## src/rtl/seq_divider_pkg.sv

```systemverilog
// Shared definitions for the sequential divider family: FSM state encoding
// and default operand widths, kept here so signed/radix-4 variants can reuse them.
package seq_divider_pkg;

    localparam int N_WIDTH_DEF = 32;
    localparam int D_WIDTH_DEF = 16;

    typedef enum logic [1:0] {
        IDLE = 2'd0,
        BUSY = 2'd1,
        DONE = 2'd2
    } div_state_t;

endpackage

```

## src/rtl/seq_divider_div_step.sv

```systemverilog
// One restoring-division step: shift the next dividend bit into the partial
// remainder and subtract the divisor when it fits.
module div_step #(
    parameter int D_WIDTH = 16
) (
    input  logic [D_WIDTH-1:0] rem,
    input  logic               dividend_bit,
    input  logic [D_WIDTH-1:0] divisor,
    output logic [D_WIDTH-1:0] next_rem,
    output logic               quotient_bit
);

    logic [D_WIDTH:0] trial;

    assign trial        = {rem, dividend_bit};
    assign quotient_bit = (trial >= {1'b0, divisor});

    // Either branch fits in D_WIDTH bits: a failed trial is below the divisor,
    // a successful one leaves a remainder below the divisor.
    assign next_rem = quotient_bit ? D_WIDTH'(trial - {1'b0, divisor})
                                   : trial[D_WIDTH-1:0];

endmodule

```

## src/rtl/seq_divider.sv

```systemverilog
// Multi-cycle unsigned restoring divider, one quotient bit per clock, with
// valid/ready handshakes on the operand and result sides.
//
// state | meaning
// IDLE  | waiting for an operation, in_ready=1
// BUSY  | stepping through the dividend, MSB first
// DONE  | result held on the outputs until out_ready
module seq_divider
    import seq_divider_pkg::*;
#(
    parameter int N_WIDTH = N_WIDTH_DEF,
    parameter int D_WIDTH = D_WIDTH_DEF
) (
    input  logic               clk,
    input  logic               rst,
    input  logic               in_valid,
    output logic               in_ready,
    input  logic [N_WIDTH-1:0] dividend,
    input  logic [D_WIDTH-1:0] divisor,
    output logic               out_valid,
    input  logic               out_ready,
    output logic [N_WIDTH-1:0] quotient,
    output logic [D_WIDTH-1:0] remainder,
    output logic               dbz
);

    localparam int CW = $clog2(N_WIDTH);
    localparam logic [CW-1:0] LAST_STEP = CW'(N_WIDTH - 1);

    div_state_t         state;
    logic [CW-1:0]      count;
    logic [N_WIDTH-1:0] dq_sr;
    logic [D_WIDTH-1:0] prem;
    logic [D_WIDTH-1:0] dvsr;
    logic [D_WIDTH-1:0] next_rem;
    logic               qbit;

    div_step #(
        .D_WIDTH (D_WIDTH)
    ) u_step (
        .rem          (prem),
        .dividend_bit (dq_sr[N_WIDTH-1]),
        .divisor      (dvsr),
        .next_rem     (next_rem),
        .quotient_bit (qbit)
    );

    // dq_sr shifts dividend bits out of the top while quotient bits enter at the bottom.
    always_ff @(posedge clk or posedge rst) begin
        if (rst) begin
            state     <= IDLE;
            count     <= '0;
            dq_sr     <= '0;
            prem      <= '0;
            dvsr      <= '0;
            in_ready  <= 1'b1;
            out_valid <= 1'b0;
            quotient  <= '0;
            remainder <= '0;
            dbz       <= 1'b0;
        end else begin
            case (state)
                IDLE: begin
                    if (in_valid) begin
                        in_ready <= 1'b0;
                        if (divisor == '0) begin
                            state     <= DONE;
                            out_valid <= 1'b1;
                            quotient  <= '1;
                            remainder <= dividend[D_WIDTH-1:0];
                            dbz       <= 1'b1;
                        end else begin
                            state <= BUSY;
                            dq_sr <= dividend;
                            dvsr  <= divisor;
                            prem  <= '0;
                            count <= '0;
                        end
                    end
                end
                BUSY: begin
                    dq_sr <= {dq_sr[N_WIDTH-2:0], qbit};
                    prem  <= next_rem;
                    count <= count + 1'b1;
                    if (count == LAST_STEP) begin
                        state     <= DONE;
                        count     <= '0;
                        out_valid <= 1'b1;
                        quotient  <= {dq_sr[N_WIDTH-2:0], qbit};
                        remainder <= next_rem;
                        dbz       <= 1'b0;
                    end
                end
                DONE: begin
                    if (out_ready) begin
                        state     <= IDLE;
                        out_valid <= 1'b0;
                        in_ready  <= 1'b1;
                    end
                end
                default: begin
                    state     <= IDLE;
                    out_valid <= 1'b0;
                    in_ready  <= 1'b1;
                end
            endcase
        end
    end

endmodule

```

## config.mk

```make
export PLATFORM = ihp-sg13g2
export DESIGN_NAME = seq_divider
export DESIGN_NICKNAME = d
export VERILOG_FILES = /design/src/rtl/seq_divider_pkg.sv /design/src/rtl/seq_divider_div_step.sv /design/src/rtl/seq_divider.sv
export SDC_FILE = /design/constraint.sdc
export NUM_CORES = 1
export LEC_CHECK = 0
export BUFFER_PORTS_ARGS = -buffer_cell sg13g2_buf_2
export CORE_MARGIN = 20
export CORE_UTILIZATION = 50
export CTS_CLUSTER_DIAMETER = 200
export DETAILED_ROUTE_END_ITERATION = 6
export GPL_TIMING_DRIVEN = 0
export PLACE_DENSITY = 0.79
export SLEW_MARGIN = 0
export SYNTH_ARGS = -nofsm -noshare
export SYNTH_HDL_FRONTEND = slang
export SYNTH_SLANG_ARGS = --single-unit
```

## constraint.sdc

```tcl
create_clock -name clk -period 3.8 [get_ports clk]
set_input_delay 0.76 -clock clk [delete_from_list [all_inputs] [get_ports clk]]
set_output_delay 0.76 -clock clk [all_outputs]
set_load 0.02 [all_outputs]
```

==> results.sh, run 1 <==
export IMPL_postSynthAreaPerCell_um2=16.0
export IMPL_finalMaxSlewViolations=0
export IMPL_grt_pass1_wl_um=41300
export IMPL_reg2reg_to="quotient[1]"
export IMPL_startpoint_type="input port"
export IMPL_final_common_cell="o21ai_1"
export IMPL_holdCritPathClass="reg2reg"
export IMPL_port_buffers=102
export IMPL_drv_fanout=1
export IMPL_clk_pin_slew_worst_paths_ns=0.03
export IMPL_tns_ns=0
export IMPL_period_share_pct=72.4
export IMPL_status="finished, violations left"
export IMPL_ys_top_cells_by_area="dfrbpq_1, o21ai_1, mux2_1, nand2_1, a21oi_1"
export IMPL_synth_top_cell_by_area="dfrbpq_1"
export IMPL_routed_wl_um=26900
export IMPL_antenna_found_initial=0
export IMPL_worst_path_max_fanout=8
export IMPL_ys_warn_count=1
export IMPL_reg2reg_depth=13
export IMPL_area_growth_pct=24.1
export IMPL_synth_distinct_cells=35
export IMPL_max_clock_path_buffers=3
export IMPL_seq_area_frac_synth_pct=49.1
export IMPL_cts_tree="built"
export IMPL_violations="max-fanout violations"
export IMPL_drc=0
export IMPL_drtAntennaViolNets=0
export IMPL_grt_max_degree=17
export IMPL_netlist_area_um2=12200
export IMPL_critPathKind="in2reg"
export IMPL_cts_resized=0
export IMPL_dieArea_um2=38400
export IMPL_grtUsageTotal_pct=9.39
export IMPL_finalWorstSetupSlack_ns=1.05
export IMPL_first_pass_iters=4
export IMPL_fin_worst_skew_ns=0.0106
export IMPL_synth_top_area_share_pct=49.1
export IMPL_postCtsSetupRepairBufs=0
export IMPL_gp_congestion=0.531
export IMPL_nWellTaps=0
export IMPL_maxCapViolCount=0
export IMPL_r2r_slack_ns=1.38
export IMPL_cts_sinks=122
export IMPL_io_pins=103
export IMPL_drive_above_1_share_pct=19.0
export IMPL_vias=6033
export IMPL_core_um2=23500
export IMPL_synth_seq_cells=122
export IMPL_hpwl_um=20900
export IMPL_slew_headroom_pct=86.5
export IMPL_htree_levels=5
export IMPL_grt_overflow_total=0
export IMPL_crit_arrival_ns=2.98
export IMPL_vias_per_cell=6.13
export IMPL_synthCells=762
export IMPL_wire_per_inst_um=27.3
export IMPL_vdd_drop_max_mv=6.16
export IMPL_finalSetupViolations=0
export IMPL_synthFlopType="dfrbpq_1"
export IMPL_timing_rr_start="count[0]"
export IMPL_numCtsBuffers=49
export IMPL_grt_pass1_vias=6100
export IMPL_power_density_nw_per_um2=443
export IMPL_crit_path_end_kind="flop"
export IMPL_die_width_um=196
export IMPL_num_rows=40
export IMPL_finalNetCount=1032
export IMPL_clock_latency_ns=0.37
export IMPL_hold_path_startpoint="quotient[0]"
export IMPL_final_cell_mix="o21ai_1, dfrbpq_1, buf_2"
export IMPL_required_ns=4.03
export IMPL_rsz0062_at_grt="no"
export IMPL_power_leakage_uw=0.643
export IMPL_hold_buffers=0
export IMPL_diodes=0
export IMPL_finalCriticalPeriod_ns=2.75
export IMPL_post_place_ws_ns=0.682
export IMPL_max_freq_mhz=364
export IMPL_whs_path_depth=2
export IMPL_drtIter0Drc=373
export IMPL_fillers=1143
export IMPL_hold_path_end="quotient[0]"
export IMPL_synthesis_nets=814
export IMPL_tightest_slew_ns=0.339
export IMPL_die_h_um=196
export IMPL_crit_start="divisor[3]"
export IMPL_hold_viol=0
export IMPL_start_util_pct=51.8
export IMPL_root_buffer="buf_8"
[worst max path at each step]
stage	to	slack (ns)
6_report	quotient[1]	1.05
5_1_grt	quotient[1]	0.84
4_1_cts	quotient[5]	1.06
3_5_place_dp	quotient[4]	0.68
3_3_place_gp	quotient[3]	-0.08
2_1_floorplan	count[0]	0.74
[registers in the layout (all words and copies together) (netlist names)]
| name | flops |
|---|---|
| remainder | 16 |
| quotient | 32 |
| dvsr | 16 |
| count | 5 |
| in_ready | 1 |
| prem | 16 |
| dq_sr | 32 |
| dbz | 1 |
| out_valid | 1 |
| state | 2 |
[cell usage after synthesis (10+ instances only)]
cell type  instances
nand2b_1          18
buf_1             40
nand3_1           19
xnor2_1           23
inv_1             54
nor2_1            23
and2_1            39
nor3_1            24
o21ai_1          137
buf_8             10
nand2_1           74
nor2b_1           10
a21oi_1           56
or2_1             13
dfrbpq_1         122
mux2_1            31
[logic make-up (layout without fill, tap and decap cells)]
logic type	after synthesis	after routing	synth area share, %
simple gates	254	254	18.7
mux	32	32	4.78
buf+inv	116	338	7.94
compound gates	213	213	16.5
xor+xnor	25	25	2.98
flops	122	122	49.1
[where the power goes]
group | total (uW) | switching [uW] | internal, uW
registers | 2690 | 221 | 2460
clock network | 1740 | 493 | 1250
logic | 2260 | 1240 | 1020
total | 6690 | 1960 | 4730
[routing by layer]
| layer | vias to the layer above | global-route usage (%) | routed length [um] |
|---|---|---|---|
| Metal3 | 182 | 15.3 | 12300 |
| Metal4 | 2 | 0.597 | 1480 |
| Metal1 | 3114 | - | - |
| Metal5 | - | 0 | 1 |
| Metal2 | 2735 | 22.6 | 13100 |
[area by class of cell]
| type | instances | area [um2] | share of cell area, % |
|---|---|---|---|
| clock buffer | 49 | 1500 | 9.95 |
| timing repair buffer | 167 | 1400 | 9.25 |
| clock inverter | 6 | 32.7 | 0.216 |
| buffer | 62 | 673 | 4.45 |
| multi-input combinational | 524 | 5230 | 34.6 |
| sequential | 122 | 5980 | 39.6 |
| inverter | 54 | 294 | 1.95 |
[critical path, stage by stage]
cell     delay (ns)
buf_2          0.06
nor4_1         0.22
and4_1         0.24
nand2_1        0.08
mux2_1         0.13
nor2_1         0.15
buf_2          0.14
buf_1          0.18
buf_2          0.16
buf_1          0.22
buf_1          0.20
buf_1          0.25
o21ai_1        0.13
o21ai_1        0.05
[through the flow]
step,hold slack (ns),instances,cell area (um2),utilization [%],total power [uW]
after floorplan,0.272,762,12200,-,4330
after global placement,0.275,864,13100,55.7,4800
after detailed placement,0.282,929,13600,57.7,4920
after CTS,0.290,984,15100,64.3,6680
after global routing,0.309,984,15100,64.3,7020
final,0.294,984,15100,64.3,6690
(Power assumes the default switching activity.)
==> run 2, diff against run 1 <==
==> constraint.sdc (replaced) <==
create_clock -name clk -period 2.8 [get_ports clk]
set_input_delay 0.56 -clock clk [delete_from_list [all_inputs] [get_ports clk]]
set_output_delay 0.56 -clock clk [all_outputs]
set_load 0.02 [all_outputs]
==> results.sh, run 2 (synthesis results as in run 1) <==
export IMPL_postCtsSetupRepairBufs=0
export IMPL_vdd_drop_max_mv=11.0
export IMPL_grt_max_degree=17
export IMPL_crit_top_cell="buf_1"
export IMPL_rsz0062_at_grt="no"
export IMPL_htree_levels=5
export IMPL_max_freq_mhz=382
export IMPL_clock_latency_ns=0.36
export IMPL_swShare_pct=29.5
export IMPL_hold_path_startpoint="quotient[18]"
export IMPL_nWellTaps=0
export IMPL_crit_start="divisor[3]"
export IMPL_drv_fanout=1
export IMPL_finalCriticalPeriod_ns=2.62
export IMPL_vias=6084
export IMPL_clk_pin_slew_worst_paths_ns=0.02
export IMPL_top_regs="dq_sr: 32 flops, quotient: 32 flops"
export IMPL_start_util_pct=51.8
export IMPL_antenna_found_initial=0
export IMPL_violations="max-fanout violations"
export IMPL_grt_overflow_total=0
export IMPL_finalNetCount=1032
export IMPL_crit_path_end_kind="flop"
export IMPL_timing_rr_start="count[0]"
export IMPL_hpwl_um=20900
export IMPL_hold_buffers=0
export IMPL_placed_area_um2=13600
export IMPL_final_common_cell="o21ai_1"
export IMPL_num_rows=40
export IMPL_fin_worst_skew_ns=0.00627
export IMPL_grt_pass1_vias=6212
export IMPL_finalMaxSlewViolations=0
export IMPL_die_h_um=196
export IMPL_worst_path_max_fanout=8
export IMPL_pwr_share_seq_pct=40.1
export IMPL_root_buffer="buf_8"
export IMPL_crit_slowest_cell="buf_1"
export IMPL_slew_headroom_pct=85.9
export IMPL_power_density_nw_per_um2=602
export IMPL_maxCapViolCount=0
export IMPL_area_growth_pct=24.1
export IMPL_die_width_um=196
export IMPL_final_cell_mix="o21ai_1, dfrbpq_1, buf_2"
export IMPL_fillers=1160
export IMPL_core_um2=23500
export IMPL_status="finished, violations left"
export IMPL_slowest_delay_ns=0.25
export IMPL_regArea_um2=5980
export IMPL_max_clock_path_buffers=3
export IMPL_cts_sinks=122
export IMPL_drtIter0Drc=392
export IMPL_cts_tree="built"
export IMPL_holdCritPathClass="reg2reg"
export IMPL_fin_util_pct=64.3
export IMPL_crit_arrival_ns=2.85
export IMPL_intPower_uw=6420
export IMPL_grtUsageTotal_pct=9.61
export IMPL_period_share_pct=93.6
export IMPL_p_switching_uw=2680
export IMPL_multi_input_area_um2=5230
export IMPL_finalInstanceArea_um2=15100
export IMPL_tns_ns=0
export IMPL_dieArea_um2=38400
export IMPL_critPathKind="in2reg"
export IMPL_tightest_slew_ns=0.354
export IMPL_required_ns=3.03
export IMPL_first_pass_iters=4
export IMPL_drive_above_1_share_pct=19.1
export IMPL_port_buffers=102
export IMPL_wire_per_inst_um=27.9
export IMPL_vias_per_cell=6.18
export IMPL_numCtsBuffers=49
export IMPL_cp_cell_sequence="buf_2 > nor4_1 > and4_1 > nand2_1 > mux2_1 > nor2_1 > buf_2 > buf_1 > buf_2 > buf_1 > buf_1 > buf_1 > o21ai_1 > o21ai_1"
export IMPL_finalSetupViolations=0
export IMPL_routed_wl_um=27500
export IMPL_gp_congestion=0.527
export IMPL_startpoint_type="input port"
export IMPL_combPwrFrac_pct=33.8
export IMPL_path_buf_inv=7
export IMPL_drtAntennaViolNets=0
export IMPL_diodes=0
export IMPL_hold_viol=0
export IMPL_power_leakage_uw=0.642
export IMPL_drc=0
export IMPL_io_pins=103
export IMPL_cts_resized=0
export IMPL_cp_top_family="buffers and inverters"
export IMPL_grt_pass1_wl_um=42400
export IMPL_clkPwrFrac_pct=26.1
[run 2: changes by cell type in the layout (fill, tap and decap cells not counted)]
cell / change
inv_1: -1
inv_2: +1
[run 2: final timing paths]
| path | end | slack, ns | depth (start not counted) |
|---|---|---|---|
| worst min register to register | quotient[18] | 0.30 | 2 |
| max in group asynchronous | quotient[21] | 1.53 | 6 |
| worst max-delay path | quotient[29] | 0.18 | 14 |
| min in group asynchronous | prem[8] | 0.76 | 4 |
| worst min-delay path | quotient[18] | 0.30 | 2 |
| worst max register to register | quotient[29] | 0.29 | 13 |
[run 2: worst reg2reg max path, stage by stage, from the launching register on]
cell and delay (ns):
dfrbpq_1 0.23, nand3_1 0.15, nor2_1 0.17, nand2_1 0.15, mux2_1 0.16, nor2_1 0.15
buf_2 0.14, buf_1 0.19, buf_2 0.16, buf_1 0.23, buf_1 0.21, buf_1 0.25
o21ai_1 0.13, o21ai_1 0.07
[run 2: power groups by stage]
stage               Sequential [uW]  Clock (uW)  Combinational [uW]
floorplan                      3680           0                2190
global placement               3650           0                2850
detailed placement             3660           0                3010
CTS                            3650        2390                3050
global route                   3710        2480                3360
finish                         3650        2380                3080
[run 2: cell type report]
| cell class | instances | share of cell area [%] |
|---|---|---|
| sequential | 122 | 39.5 |
| inverter | 54 | 1.96 |
| multi-input combinational | 524 | 34.6 |
| timing repair buffer | 167 | 9.24 |
| clock inverter | 6 | 0.216 |
| buffer | 62 | 4.45 |
| clock buffer | 49 | 9.95 |
[run 2: per-stage QoR]
stage	cells	setup slack [ns]	hold slack (ns)	total power (uW)
2_1_floorplan	762	0.962	0.272	5870
3_3_place_gp	864	0.345	0.276	6500
3_5_place_dp	929	-0.141	0.281	6680
4_1_cts	984	0.216	0.288	9090
5_1_grt	984	0.00254	0.299	9550
6_report	984	0.180	0.295	9100
[run 2: per-layer routing]
metal	vias to the layer above	track usage (%)	routed length [um]
Metal4	2	0.275	1390
Metal2	2780	23.3	13600
Metal5	-	0	2
Metal1	3109	-	-
Metal3	193	15.7	12500
==> run 3, diff against run 2 <==
--- a/config.mk
+++ b/config.mk
@@ -5,13 +5,14 @@
 export SDC_FILE = /design/constraint.sdc
 export NUM_CORES = 1
 export LEC_CHECK = 0
+export ABC_AREA = 1
 export BUFFER_PORTS_ARGS = -buffer_cell sg13g2_buf_2
 export CORE_MARGIN = 20
 export CORE_UTILIZATION = 50
 export CTS_CLUSTER_DIAMETER = 200
 export DETAILED_ROUTE_END_ITERATION = 6
 export GPL_TIMING_DRIVEN = 0
-export PLACE_DENSITY = 0.79
+export PLACE_DENSITY_LB_ADDON = 0.2
 export SLEW_MARGIN = 0
 export SYNTH_ARGS = -nofsm -noshare
 export SYNTH_HDL_FRONTEND = slang
==> results.sh, run 3 <==
export IMPL_rsz0062_at_grt="no"
export IMPL_grt_overflow_total=0
export IMPL_required_ns=3.05
export IMPL_reg2reg_to="remainder[7]"
export IMPL_dieArea_um2=36100
export IMPL_crit_arrival_ns=2.81
export IMPL_finalMaxSlewViolations=0
export IMPL_postSynthAreaPerCell_um2=16.0
export IMPL_gp_congestion=0.532
export IMPL_timing_hold_ws_ns=0.289
export IMPL_die_h_um=190
export IMPL_io_pins=103
export IMPL_slew_headroom_pct=86.5
export IMPL_power_density_nw_per_um2=654
export IMPL_drv_fanout=1
export IMPL_violations="max-fanout violations"
export IMPL_startpoint_type="flop"
export IMPL_synth_xor_area_share_pct=2.71
export IMPL_ys_warn_count=1
export IMPL_hpwl_um=20400
export IMPL_root_buffer="buf_8"
export IMPL_final_common_cell="dfrbpq_1"
export IMPL_port_buffers=102
export IMPL_finalSetupViolations=0
export IMPL_top_regs="dq_sr: 32 flops, quotient: 32 flops"
export IMPL_start_util_pct=52.4
export IMPL_drc=0
export IMPL_status="finished, violations left"
export IMPL_critPathKind="reg2reg"
export IMPL_finalCriticalPeriod_ns=2.56
export IMPL_synthFlopType="dfrbpq_1"
export IMPL_wire_per_inst_um=28.4
export IMPL_maxCapViolCount=0
export IMPL_max_clock_path_buffers=3
export IMPL_cts_sinks=122
export IMPL_first_pass_iters=5
export IMPL_cts_resized=0
export IMPL_period_share_pct=91.5
export IMPL_vdd_drop_max_mv=16.4
export IMPL_synth_distinct_cells=27
export IMPL_holdCritPathClass="reg2reg"
export IMPL_max_freq_mhz=390
export IMPL_power_leakage_uw=0.570
export IMPL_clk_pin_slew_worst_paths_ns=0.02
export IMPL_synthesis_nets=755
export IMPL_synth_most_common_cell="dfrbpq_1"
export IMPL_nWellTaps=0
export IMPL_drtAntennaViolNets=0
export IMPL_antenna_found_initial=0
export IMPL_fin_worst_skew_ns=0.00557
export IMPL_reg2reg_depth=23
export IMPL_grtUsageTotal_pct=9.75
export IMPL_postCtsSetupRepairBufs=0
export IMPL_routed_wl_um=26000
export IMPL_worst_path_max_fanout=8
export IMPL_whs_path_depth=2
export IMPL_timing_rr_start="prem[0]"
export IMPL_hold_viol=0
export IMPL_r2r_slack_ns=0.24
export IMPL_grt_pass1_wl_um=40000
export IMPL_hold_path_startpoint="in_ready"
export IMPL_drive_above_1_share_pct=22.4
export IMPL_finalNetCount=963
export IMPL_grt_max_degree=17
export IMPL_synth_mux_area_share_pct=1.94
export IMPL_grt_pass1_vias=5824
export IMPL_synth_simple_gate_area_share_pct=22.7
export IMPL_placed_area_um2=12600
export IMPL_netlist_area_um2=11200
export IMPL_core_um2=21400
export IMPL_hold_path_end="in_ready"
export IMPL_synth_compound_area_share_pct=12.4
export IMPL_vias_per_cell=6.03
export IMPL_hold_buffers=0
export IMPL_area_growth_pct=25.5
export IMPL_htree_levels=5
export IMPL_final_cell_mix="dfrbpq_1, nand2_1, buf_2"
export IMPL_synth_top_cells_by_count="dfrbpq_1, nand2_1, nor2_1"
export IMPL_vias=5513
export IMPL_clock_latency_ns=0.37
export IMPL_synth_seq_cells=122
export IMPL_cts_tree="built"
export IMPL_num_rows=38
export IMPL_synth_comb_area_leader="simple AND/OR/NAND/NOR gates"
export IMPL_ys_top_cells_by_area="dfrbpq_1, nand2_1, o21ai_1, nor2_1, a21oi_1"
export IMPL_finalInstanceArea_um2=14100
export IMPL_crit_path_end_kind="flop"
export IMPL_numCtsBuffers=49
export IMPL_drtIter0Drc=349
export IMPL_tightest_slew_ns=0.339
export IMPL_diodes=0
export IMPL_seq_area_frac_synth_pct=53.2
export IMPL_synth_top_area_share_pct=53.2
export IMPL_die_width_um=190
export IMPL_synth_top_cell_by_area="dfrbpq_1"
export IMPL_synthCells=703
==> run 3: changes by cell type in the layout (fill, tap and decap cells not counted), sizes merged, moves of 6 or more <==
cell   previous run  this run
nor2             25        75
xor2              2        10
a21o             10        17
nor2b            11        27
nor3             29         1
nand3            19        32
or2              13         0
nand2            74       141
and2             39         0
buf             278       243
o21ai           137        64
xnor2            23        11
nor4             10         4
mux2             32        12
==> run 3: final cells by class <==
cell class	instances	area (um2)
clock inverter	6	32.7
sequential	122	5980
multi-input combinational	485	4480
timing repair buffer	157	1320
inverter	58	334
buffer	38	452
fill	1058	7340
clock buffer	49	1500
==> run 3: critical path, stage by stage, from the launching register on <==
cell      delay (ns)
dfrbpq_1        0.22
nor2_2          0.06
o21ai_1         0.16
nand2_2         0.08
nand2_2         0.05
nand2_2         0.05
nand3_1         0.05
nand3_1         0.12
nand2_2         0.06
nand3_1         0.11
nand2_2         0.07
nand3_1         0.09
nand2_2         0.06
nand2_2         0.05
nand2_2         0.04
nand3_1         0.11
nand2_2         0.06
nand3_1         0.16
a21oi_2         0.21
buf_8           0.13
buf_1           0.24
nand2_2         0.11
nand3_1         0.07
nor2b_2         0.10
==> run 3: through the flow <==
step	power [uW]	setup slack (ns)	TNS, ns	utilization (%)	cells
6_report	9220	0.237	0	65.8	915
5_1_grt	9690	0.0413	0	65.8	915
4_1_cts	9240	0.250	0	65.8	915
3_5_place_dp	6830	-0.0423	-0.244	58.6	860
3_3_place_gp	6570	0.105	0	56.7	805
2_1_floorplan	5770	0.843	0	-	703
==> run 3: worst max path at each step <==
stage,start,to,slack [ns],cells past startpoint
detailed placement,divisor[12],quotient[4],-0.04,13
floorplan,divisor[8],remainder[2],0.84,11
finish,prem[0],remainder[7],0.24,23
global placement,divisor[12],remainder[7],0.11,12
global route,prem[0],remainder[7],0.04,23
CTS,prem[0],remainder[9],0.25,23
==> run 3: report_power, final <==
| group | switching (uW) | internal (uW) |
|---|---|---|
| combinational | 1870 | 1240 |
| clock | 681 | 1700 |
| sequential | 265 | 3460 |
==> run 3: logic make-up after synthesis <==
logic type / after synthesis
buffers and inverters: 96
AND/OR/NAND/NOR: 307
XOR/XNOR: 21
flip-flops: 122
AO/OA/AOI/OAI: 145
multiplexers: 12
==> run 3: routing by layer <==
metal | vias up | global-route usage (%) | wire length [um]
Metal1 | 2807 | - | -
Metal2 | 2545 | 23.8 | 13200
Metal3 | 159 | 16.0 | 11900
Metal4 | 2 | 0.0865 | 910
Metal5 | - | 0 | 13
